## src/rtl/uart_tx_arbiter.sv

```systemverilog
// rtl/uart_tx_arbiter.sv - round-robin arbiter sharing one UART transmitter among NUM_REQ sources
// Optional feature macro: UART_TX_ARB_OVERRUN_EN (sticky per-channel overrun flags, cleared by overrun_clr)
module uart_tx_arbiter #(
    parameter int NUM_REQ = 4,
    parameter int DATA_W  = 8
) (
    input  logic                      clk,
    input  logic                      rst,
    input  logic [NUM_REQ-1:0]        req_pulse,
    input  logic [NUM_REQ*DATA_W-1:0] req_data,
    input  logic                      tx_done,
`ifdef UART_TX_ARB_OVERRUN_EN
    input  logic                      overrun_clr,
    output logic [NUM_REQ-1:0]        overrun,
`endif
    output logic                      tx_start,
    output logic [DATA_W-1:0]         tx_data,
    output logic [NUM_REQ-1:0]        grant,
    output logic [NUM_REQ-1:0]        pending,
    output logic                      busy
);
    localparam int PTR_W = $clog2(NUM_REQ);

    typedef enum logic [1:0] {S_IDLE, S_START, S_WAIT} state_t;

    state_t             state_q, state_d;
    logic [PTR_W-1:0]   ptr_q, ptr_d;
    logic [PTR_W-1:0]   sel_q, sel_d;
    logic [NUM_REQ-1:0] grant_q, grant_d;
    logic [NUM_REQ-1:0] pending_q, pending_d;
    logic [DATA_W-1:0]  data_q [NUM_REQ];
    logic [DATA_W-1:0]  data_d [NUM_REQ];
    logic [DATA_W-1:0]  tx_data_q, tx_data_d;
    logic               tx_start_q, tx_start_d;
    logic               busy_q, busy_d;

    logic               pick_vld;
    logic [PTR_W-1:0]   pick_idx;
    logic [PTR_W-1:0]   scan_idx;
    logic               granting;

    // Search upward from the channel after the last one served, wrapping at NUM_REQ.
    always_comb begin
        pick_vld = 1'b0;
        pick_idx = '0;
        scan_idx = '0;
        for (int k = 1; k <= NUM_REQ; k++) begin
            scan_idx = PTR_W'((int'(ptr_q) + k) % NUM_REQ);
            if (!pick_vld && pending_q[scan_idx]) begin
                pick_vld = 1'b1;
                pick_idx = scan_idx;
            end
        end
    end

    assign granting = (state_q == S_IDLE) && pick_vld;

    always_comb begin
        state_d    = state_q;
        ptr_d      = ptr_q;
        sel_d      = sel_q;
        grant_d    = grant_q;
        pending_d  = pending_q;
        tx_data_d  = tx_data_q;
        tx_start_d = 1'b0;
        data_d     = data_q;
        case (state_q)
            S_IDLE: begin
                if (granting) begin
                    sel_d                = pick_idx;
                    grant_d              = NUM_REQ'(1) << pick_idx;
                    tx_data_d            = data_q[pick_idx];
                    pending_d[pick_idx]  = 1'b0;
                    state_d              = S_START;
                end
            end
            S_START: begin
                tx_start_d = 1'b1;
                state_d    = S_WAIT;
            end
            S_WAIT: begin
                if (tx_done) begin
                    ptr_d   = sel_q;
                    grant_d = '0;
                    state_d = S_IDLE;
                end
            end
            default: state_d = S_IDLE;
        endcase
        // Capture runs after the grant so a same-cycle pulse re-arms the granted channel.
        for (int i = 0; i < NUM_REQ; i++) begin
            if (req_pulse[i]) begin
                pending_d[i] = 1'b1;
                data_d[i]    = req_data[i*DATA_W +: DATA_W];
            end
        end
        busy_d = (state_d != S_IDLE);
    end

    always_ff @(posedge clk or negedge rst) begin
        if (!rst) begin
            state_q    <= S_IDLE;
            ptr_q      <= PTR_W'(NUM_REQ - 1);
            sel_q      <= '0;
            grant_q    <= '0;
            pending_q  <= '0;
            data_q     <= '{default: '0};
            tx_data_q  <= '0;
            tx_start_q <= 1'b0;
            busy_q     <= 1'b0;
        end else begin
            state_q    <= state_d;
            ptr_q      <= ptr_d;
            sel_q      <= sel_d;
            grant_q    <= grant_d;
            pending_q  <= pending_d;
            data_q     <= data_d;
            tx_data_q  <= tx_data_d;
            tx_start_q <= tx_start_d;
            busy_q     <= busy_d;
        end
    end

`ifdef UART_TX_ARB_OVERRUN_EN
    logic [NUM_REQ-1:0] overrun_q, overrun_d;

    always_comb begin
        overrun_d = overrun_clr ? '0 : overrun_q;
        for (int i = 0; i < NUM_REQ; i++) begin
            if (req_pulse[i] && pending_q[i] && !(granting && pick_idx == PTR_W'(i))) begin
                overrun_d[i] = 1'b1;
            end
        end
    end

    always_ff @(posedge clk or negedge rst) begin
        if (!rst) begin
            overrun_q <= '0;
        end else begin
            overrun_q <= overrun_d;
        end
    end

    assign overrun = overrun_q;
`endif

    assign tx_start = tx_start_q;
    assign tx_data  = tx_data_q;
    assign grant    = grant_q;
    assign pending  = pending_q;
    assign busy     = busy_q;

endmodule
```

## config.mk

```make
export PLATFORM = ihp-sg13g2
export DESIGN_NAME = uart_tx_arbiter
export DESIGN_NICKNAME = d
export VERILOG_FILES = /design/src/rtl/uart_tx_arbiter.sv
export SDC_FILE = /design/constraint.sdc
export NUM_CORES = 1
export LEC_CHECK = 0
export ABC_AREA = 1
export ABC_CLOCK_PERIOD_IN_PS = 2300
export BUFFER_PORTS_ARGS = -buffer_cell sg13g2_buf_4
export CAP_MARGIN = 20
export CORE_ASPECT_RATIO = 1.75
export CORE_MARGIN = 20
export CORE_UTILIZATION = 59
export DETAILED_ROUTE_END_ITERATION = 8
export GPL_TIMING_DRIVEN = 0
export PLACE_DENSITY_LB_ADDON = 0.3
export SLEW_MARGIN = 20
export SYNTH_ARGS = -nofsm -noshare
export SYNTH_HDL_FRONTEND = slang
export SYNTH_SLANG_ARGS = --single-unit
```

## constraint.sdc

```tcl
create_clock -name clk -period 2.3 [get_ports clk]
set_input_delay 0.345 -clock clk [delete_from_list [all_inputs] [get_ports clk]]
set_output_delay 0.345 -clock clk [all_outputs]
set_load 0.1 [all_outputs]
```

==> run metrics, run 1 <==
CTS Buf Count 9; Seq. cell area 0.002743 sq mm; Cells after Synth approximately 270; num tapcells 0; Remaining Overflow, GRT 0; RSZ-0062 raised after global routing no; pin count of the biggest net entering global routing 9; share of the synthesized area in the top cell type 56.54%; worst-margin pin slew 257.4 ps; Critical Path Source Type flop; top cells by area, synth dfrbpq_1, mux2_1, nand2_1, nand3_1, nor2_1; DR vias 2,163; net total in the final layout 396; #FFs+latches synth between 50 and 60; post-route ant nets 0; post-cts gate resize count 0; IO Port Bufs between 50 and 60; Setup TNS 0 ps; CTS Root Buffer Type buf_4; Max Cap Viol 0; HP Class input port to flop; routed len/inst 27.90 um; die width 108.6 um; Placed Cells approximately 350; Routability Congestion 0.5133; fin cells 355; utilization after layout 74.01%; Post-CTS Setup Bufs 0; Hold Fails Final Rpt 0; DP HPWL 8.010 mm; max-slew violations 0; Period minus WS final 2073 ps; H-tree levels 3; Ports 57; worst-path fanout max 8; fin crit share 90.13%; CP top delay family buffers and inverters; Synth Flop Type dfrbpq_1; TritonCTS clock tree built; Place WS 327.8 ps; Core Area 0.007987 sq mm; Worst Setup Slack, final 227.0 ps; vias per inst 6.093; max-fanout violation count 0; CTS Sinks 56; DRT Metal2 WL roughly 6.0 mm; Pwr Density 694.3 mW/mm^2; maximum VDD drop 14,330 uV; count leader, synth dfrbpq_1; Skew-Pair Late Insertion Delay 240 ps; die area 0.01736 sq mm; top cells by instance count after synthesis dfrbpq_1, nand2_1, nand3_1, mux2_1, nor2_1; slowest stage cell, crit path dfrbpq_1; Worst Clk Skew about 6.4 ps; initial antenna violation count 0; Metal4 wire length 543 um; DR iter-0 viols 145; Cell Chain, Critical Path buf_16, buf_1, xor2_1, nand2_2, nand2_2, inv_1, nand2_1, nand2_1, nand2_2, buf_1, buf_8, buf_1, nand2_1, nor2_1, a21o_1; vias in the first global route 2,155; Setup crit end kind flop; CTS hold repair buffers 0; global-route wire length before repair 15.18 mm; Worst-path clk slew approximately 50 ps; Final setup viols 0; maximum root-to-sink buffer count 2; largest area contributor in the netlist dfrbpq_1; drt pass-1 iters 4; Routed Metal3 length 3.337 mm; Rows 31; area taken by multi-input logic gates approximately 0.0019 sq mm; Initial Util ~61%; final-layout fill cell count 363; die extent in y roughly 160 um; CP bufs+invs 6; Peak Freq 482.4 MHz; share of layout cells above drive strength 1 21.97%; Cell variety after synth 24; Post-route DRC 0; crit path DAT roughly 2200 ps; Synth Cell Area 0.004852 sq mm; status finished clean; Avg Synthesized Cell Area 17.90 sq um; WP data required 2420 ps; ant diodes 0; total track usage 8.309%; Static Leak roughly 170 nW; Synth warnings 1; Syn Nets 310; Setup CP Type flop to flop; Area growth syn-to-layout 21.84%; WL final 9.904 mm; sequential share of the synthesized area 56.54%; CP peak stage delay 280 ps; Slew headroom 89.73%
-- worst register-to-register path, stage by stage, from the launching register on --
cell,delay [ps]
dfrbpq_1,280
buf_16,120
buf_1,180
xor2_1,190
nand2_2,80
nand2_2,60
inv_1,50
nand2_1,40
nand2_1,60
nand2_2,50
buf_1,200
buf_8,130
buf_1,180
nand2_1,110
nor2_1,140
a21o_1,100
-- metrics by stage --
stage               power (mW)  instance area (sq um)  hold WS, ps
finish                   4.104                   5911        270.2
global route             4.295                   5911        264.5
CTS                      4.104                   5911        263.3
detailed placement       3.745                   5781        270.2
global placement         3.612                   5621        250.8
floorplan                3.157                   4852        240.6
-- cells by family after synthesis --
kind of cell | Yosys count | synth area share, %
and+or+nand+nor | 131 | 22.29
DFF | 56 | 56.54
buffers and inverters | 31 | 5.123
muxes | 30 | 11.22
AOI/OAI and AO/OA | 21 | 4.226
xor gates and xnor gates | 2 | 0.5984
-- routing by layer --
| metal | share of wire (%) | global-route usage [%] |
|---|---|---|
| Metal5 | 0 | 0 |
| Metal2 | 61 | 25.91 |
| Metal3 | 34 | 9.282 |
| Metal4 | 5.5 | 0.5310 |
-- flip-flops by register name, summed over array words and instances (netlist names) --
| signal | count |
|---|---|
| busy | 1 |
| grant | 4 |
| ptr_q | 2 |
| data_q | 32 |
| sel_q | 2 |
| tx_start | 1 |
| pending | 4 |
| state_q | 2 |
| tx_data | 8 |
-- layout make-up --
cell class	count	share of cell area (%)
multi-input combinational	184	31.46
clock buffer	9	2.210
timing repair buffer	75	15.72
inverter	22	2.149
buffer	9	2.056
sequential	56	46.41
-- cell usage in the layout, fill, tap and decap left out --
master / instances
a21o_1: 4
a21oi_1: 6
buf_1: 28
buf_16: 1
buf_2: 1
buf_4: 62
buf_8: 1
dfrbpq_1: 56
inv_1: 20
inv_2: 1
inv_4: 1
mux2_1: 30
nand2_1: 45
nand2_2: 7
nand2b_1: 4
nand3_1: 31
nand4_1: 1
nor2_1: 27
nor2_2: 3
nor2b_1: 11
nor2b_2: 1
nor3_1: 1
o21ai_1: 11
xnor2_1: 1
xor2_1: 1
-- worst paths after layout --
kind | slack, ps | startpoint | to | cells after the start
setup / recovery | 230 | ptr_q[0] | grant[1] | 15
hold / removal | 270 | req_data[24] | data_q[0] | 3
setup reg to reg | 230 | ptr_q[0] | grant[1] | 15
hold reg to reg | 280 | state_q[1] | tx_start | 1
max in group asynchronous | 1300 | rst | state_q[1] | 4
min in group asynchronous | 420 | rst | grant[2] | 2
-- report_power, final --
group / internal (mW) / total, mW / switching (mW)
logic: 0.698 / 2.03 / 1.33
clock network: 0.144 / 0.342 / 0.198
registers: 1.63 / 1.73 / 0.0989
Note: power is estimated with default switching activity, not from simulation.
==> run 2, diff against run 1 <==
--- a/config.mk
+++ b/config.mk
@@ -14,7 +14,7 @@
 export CORE_UTILIZATION = 59
 export DETAILED_ROUTE_END_ITERATION = 8
 export GPL_TIMING_DRIVEN = 0
-export PLACE_DENSITY_LB_ADDON = 0.3
+export PLACE_DENSITY = 0.91
 export SLEW_MARGIN = 20
 export SYNTH_ARGS = -nofsm -noshare
 export SYNTH_HDL_FRONTEND = slang
==> run 2 against run 1 <==
  * Die area did not move
  * Final area unchanged
  * Critical path type unchanged
  * Routed wire length shrank 2.9%
  * Clock skew down 1.8 ps
  * Count of clock-buffer cells in the layout did not move
  * Hold slack lost 7.6 ps
  * Global-route usage shrank 0.26 points
  * Flip-flop and latch count unchanged
  * Cell count did not move
  * Power decreased by 0.99%
  * Critical path depth did not move
  * Sequential power about the same
==> run metrics, run 2 (synthesis gave the netlist of run 1 again) <==
vias per inst 5.975 (-1.9%); die width 108.6 um (unchanged); Worst Setup Slack, final 258.7 ps (+31.70 ps); CP bufs+invs 6 (unchanged); Setup CP Type flop to flop; HP Start state_q[1]; routed len/inst 27.10 um (-2.9%); utilization after layout 74.01% (unchanged); Post-CTS Setup Bufs 0 (unchanged); Slew headroom 90.72% (+0.99 points); Setup TNS 0 ps (unchanged); Core Area 0.007987 sq mm (unchanged); Initial Util 60.75% (unchanged); pin count of the biggest net entering global routing 9 (unchanged); max FFs per register 32 (unchanged); ant diodes 0 (unchanged); CTS Root Buffer Type buf_4; Cell Chain, Critical Path buf_16, buf_1, xor2_1, nand2_2, nand2_2, inv_1, nand2_1, nand2_1, nand2_2, buf_1, buf_8, buf_1, nand2_1, nor2_1, a21o_1; post-route ant nets 0 (unchanged); DR iter-0 viols 140 (-3.4%); most frequent cells in the layout buf_4, dfrbpq_1, nand2_1, nand3_1, mux2_1; Metal4 wire length 642 um (+18%); DRT Metal2 WL 5.763 mm (-4.3%); maximum root-to-sink buffer count 2 (unchanged); CP top delay family buffers and inverters; global-route wire length before repair 14.82 mm (-2.4%); R2R Path End grant[1]; Ports 57 (unchanged); CP peak stage delay 270 ps (about the same); vias in the first global route 2,069 (-4.0%); most common cell after layout, fill and taps aside buf_4; Post-route DRC 0 (unchanged); worst-margin pin slew 232.7 ps (-24.74 ps); drt pass-1 iters 4 (unchanged); post-cts gate resize count 0 (unchanged); Most flops, register data_q; RR Startpoint ptr_q[0]; Final setup viols 0 (unchanged); Routability Congestion 0.5131 (about the same); WP data required 2420 ps (about the same); initial antenna violation count 0 (unchanged); share of layout cells above drive strength 1 21.97% (unchanged); Static Leak 175.9 nW (+3.5%); fin cells 355 (unchanged); RSZ-0062 raised after global routing no; status finished clean; Remaining Overflow, GRT 0 (unchanged); Routed Metal3 length 3.214 mm (-3.7%); flop2flop setup slack 260 ps (+30 ps); IO Port Bufs 53 (unchanged); Critical Path Source Type flop; H-tree levels 3 (unchanged); CTS hold repair buffers 0 (unchanged); Max Cap Viol 0 (unchanged); Final Total Pwr 4.064 mW (-0.99%); die extent in y 160.0 um (unchanged); DR vias 2,121 (-1.9%); DP HPWL 8.111 mm (+1.3%); Peak Freq 489.9 MHz (+1.6%); TritonCTS clock tree built; CTS Buf Count 9 (unchanged); Area growth syn-to-layout 21.84% (unchanged); Skew-Pair Late Insertion Delay 230 ps (about the same); num tapcells 0 (unchanged); maximum VDD drop 8453 uV (-41%); fin crit share 88.75% (-1.4 points); hold path depth 1 (-2); worst hold path endpoint tx_start; WL final 9.620 mm (-2.9%); Hold Fails Final Rpt 0 (unchanged); Min Hold Slack 262.7 ps (-7.562 ps); slowest stage cell, crit path dfrbpq_1; Place WS 288.0 ps (-39.81 ps); Setup crit end kind flop; Period minus WS final 2041 ps (-31.70 ps); Placed Cells 346 (unchanged); Pwr Density 687.5 mW/mm^2 (-0.99%); total track usage 8.048% (-0.26 points); Reg2Reg Depth 15 (unchanged); CTS Sinks 56 (unchanged); net total in the final layout 396 (unchanged); crit path DAT 2160 ps (-30 ps); HP Class flop to flop; worst-path fanout max 8 (unchanged); max-fanout violation count 0 (unchanged); die area 0.01736 sq mm (unchanged); Rows 31 (unchanged); post-place instance area 0.005781 sq mm (unchanged); Worst Clk Skew 4.584 ps (-1.822 ps); Worst-path clk slew 50 ps (about the same); Final Instance Area 0.005911 sq mm (unchanged); max-slew violations 0 (unchanged)
## run 2: cell counts in the layout (fill, tap and decap cells not counted)
Identical to the previous run, type by type.
## run 2: worst max path at each step
| stage | endpoint | slack, ps | startpoint | cells past startpoint |
|---|---|---|---|---|
| floorplan | tx_data[1] | 810 | pending[0] | 11 |
| global placement | tx_data[7] | 800 | ptr_q[0] | 13 |
| detailed placement | grant[1] | 290 | ptr_q[0] | 15 |
| CTS | grant[1] | 270 | ptr_q[0] | 15 |
| global route | grant[1] | 110 | ptr_q[0] | 15 |
| finish | grant[1] | 260 | ptr_q[0] | 15 |
## run 2: worst register-to-register path, stage delays in order, from the launching register on
cell,delay [ps]
dfrbpq_1,270
buf_16,110
buf_1,180
xor2_1,190
nand2_2,80
nand2_2,50
inv_1,50
nand2_1,40
nand2_1,70
nand2_2,60
buf_1,190
buf_8,130
buf_1,160
nand2_1,100
nor2_1,140
a21o_1,110
## run 2: layout make-up
class | instances | area (sq um)
clock buffers | 9 | 130.6
fillers | 344 | 2076
plain buffers | 9 | 121.6
repair buffers | 75 | 929.0
flip-flops and latches | 56 | 2743
multi-input cells | 184 | 1860
inverters | 22 | 127.0
## run 2: metal layers
layer	global-route usage, %	share of wire, %	up-vias
Metal3	8.813	33	85
Metal4	0.8105	6.7	0
Metal2	25.04	60	936
Metal5	0	0	-
Metal1	-	-	1100
## run 2: report_power, final
group | internal (mW) | total, mW | switching, mW
sequential | 1.63 | 1.73 | 0.0985
combinational | 0.697 | 2.00 | 1.30
clock | 0.144 | 0.333 | 0.189
total | 2.48 | 4.06 | 1.59
==> run 3, diff against run 2 <==
--- a/config.mk
+++ b/config.mk
@@ -9,9 +9,10 @@
 export ABC_CLOCK_PERIOD_IN_PS = 2300
 export BUFFER_PORTS_ARGS = -buffer_cell sg13g2_buf_4
 export CAP_MARGIN = 20
-export CORE_ASPECT_RATIO = 1.75
+export CELL_PAD_IN_SITES_DETAIL_PLACEMENT = 0
+export CELL_PAD_IN_SITES_GLOBAL_PLACEMENT = 2
 export CORE_MARGIN = 20
-export CORE_UTILIZATION = 59
+export CORE_UTILIZATION = 40
 export DETAILED_ROUTE_END_ITERATION = 8
 export GPL_TIMING_DRIVEN = 0
 export PLACE_DENSITY = 0.91
==> run 3 against run 2 <==
  * Count of clock-buffer cells in the layout stayed put
  * Sequential power hardly changed
  * Setup slack worse by 21 ps
  * Via count is 6.3% lower
  * Cell count stayed put
  * Combinational power hardly changed
  * Clock power is 2% higher
  * First-iteration DRC count is 41% lower
  * Power is 0.63% higher
  * Core utilization is 23 points lower
  * Critical path type unchanged
  * Critical endpoint unchanged
  * Largest power group unchanged
==> run metrics, run 3 (synthesis gave the netlist of run 1 again) <==
status finished clean; die extent in y 150.1 um (-6.1%); Skew-Pair Late Insertion Delay 240 ps (about the same); net total in the final layout 396 (unchanged); fin cells 355 (unchanged); initial antenna violation count 0 (unchanged); CTS Sinks 56 (unchanged); Worst Setup Slack, final 237.6 ps (-21.15 ps); DP HPWL 7.872 mm (-2.9%); Max Cap Viol 0 (unchanged); fin crit share 89.67% (+0.92 points); vias in the first global route 2,195 (+6.1%); Static Leak 395.8 nW (+130%); Final Total Pwr 4.089 mW (+0.63%); worst hold path endpoint data_q[0]; Routability Congestion 0.5022 (-2.1%); global-route wire length before repair 14.83 mm (+0.10%); Most flops, register data_q; Slew headroom 89.76% (-0.96 points); drt pass-1 iters 4 (unchanged); Setup TNS 0 ps (unchanged); Remaining Overflow, GRT 0 (unchanged); utilization after layout 50.81% (-23 points); Place WS 287.6 ps (-0.3320 ps); hold path depth 3 (+2); post-route ant nets 0 (unchanged); DR vias 1,988 (-6.3%); ant diodes 0 (unchanged); routed len/inst 27.16 um (+0.22%); HP Class input port to flop; Rows 28 (-9.7%); worst-margin pin slew 256.7 ps (+24.09 ps); Min Hold Slack 267.7 ps (+5.076 ps); Final Instance Area 0.005911 sq mm (unchanged); post-cts gate resize count 0 (unchanged); crit path DAT 2180 ps (+20 ps); max-slew violations 0 (unchanged); R2R Path End grant[1]; total track usage 6.119% (-1.9 points); Post-CTS Setup Bufs 0 (unchanged); Peak Freq 484.9 MHz (-1.0%); TritonCTS clock tree built; share of layout cells above drive strength 1 21.97% (unchanged); Placed Cells 346 (unchanged); CTS Buf Count 9 (unchanged); die area 0.02254 sq mm (+30%); pin count of the biggest net entering global routing 9 (unchanged); Worst-path clk slew 50 ps (about the same); RSZ-0062 raised after global routing no; Initial Util 41.70% (-19 points); most common cell after layout, fill and taps aside buf_4; max FFs per register 32 (unchanged); Core Area 0.01163 sq mm (+46%); maximum root-to-sink buffer count 2 (unchanged); worst-path fanout max 8 (unchanged); Pwr Density 691.8 mW/mm^2 (+0.63%); num tapcells 0 (unchanged); Setup CP Type flop to flop; most frequent cells in the layout buf_4, dfrbpq_1, nand2_1, nand3_1, mux2_1; maximum VDD drop 4628 uV (-45%); CTS Root Buffer Type buf_4; vias per inst 5.600 (-6.3%); H-tree levels 3 (unchanged); Ports 57 (unchanged); flop2flop setup slack 240 ps (-20 ps); HP Start req_data[24]; die width 150.1 um (+38%); Area growth syn-to-layout 21.84% (unchanged); CTS hold repair buffers 0 (unchanged); IO Port Bufs 53 (unchanged); Hold Fails Final Rpt 0 (unchanged); Final setup viols 0 (unchanged); RR Startpoint ptr_q[0]; max-fanout violation count 0 (unchanged); Critical Path Source Type flop; WP data required 2420 ps (about the same); Worst Clk Skew 8.028 ps (+3.444 ps); Period minus WS final 2062 ps (+21.15 ps); post-place instance area 0.005781 sq mm (unchanged); WL final 9.641 mm (+0.22%); Reg2Reg Depth 15 (unchanged); Post-route DRC 0 (unchanged); Setup crit end kind flop; DR iter-0 viols 83 (-41%)
## run 3: final cells by class
cell class	count	area [sq um]
repair buffers	75	929.0
fillers	666	5723
clock buffers	9	130.6
multi-input cells	184	1860
flip-flops and latches	56	2743
plain buffers	9	121.6
inverters	22	127.0
## run 3: power by group
part | switching (mW) | total (mW) | internal, mW
logic | 1.32 | 2.02 | 0.698
registers | 0.0985 | 1.73 | 1.63
clock network | 0.196 | 0.341 | 0.144
## run 3: worst max path at each step
| stage | endpoint | from |
|---|---|---|
| 3_5_place_dp | grant[1] | ptr_q[0] |
| 6_report | grant[1] | ptr_q[0] |
| 5_1_grt | grant[1] | ptr_q[0] |
| 3_3_place_gp | pending[0] | ptr_q[0] |
| 2_1_floorplan | tx_data[1] | pending[0] |
| 4_1_cts | grant[1] | ptr_q[0] |
## run 3: critical path, cell delays in order (launching register included)
cell and delay [ps]:
dfrbpq_1 270, buf_16 110, buf_1 180, xor2_1 180, nand2_2 80, nand2_2 50, inv_1 40, nand2_1 40
nand2_1 60, nand2_2 60, buf_1 210, buf_8 130, buf_1 160, nand2_1 120, nor2_1 140, a21o_1 100
## run 3: routing by layer
layer	wire, um	GRT usage [%]
Metal2	5141	14.90
Metal5	2	0
Metal4	107	0
Metal3	4389	10.12
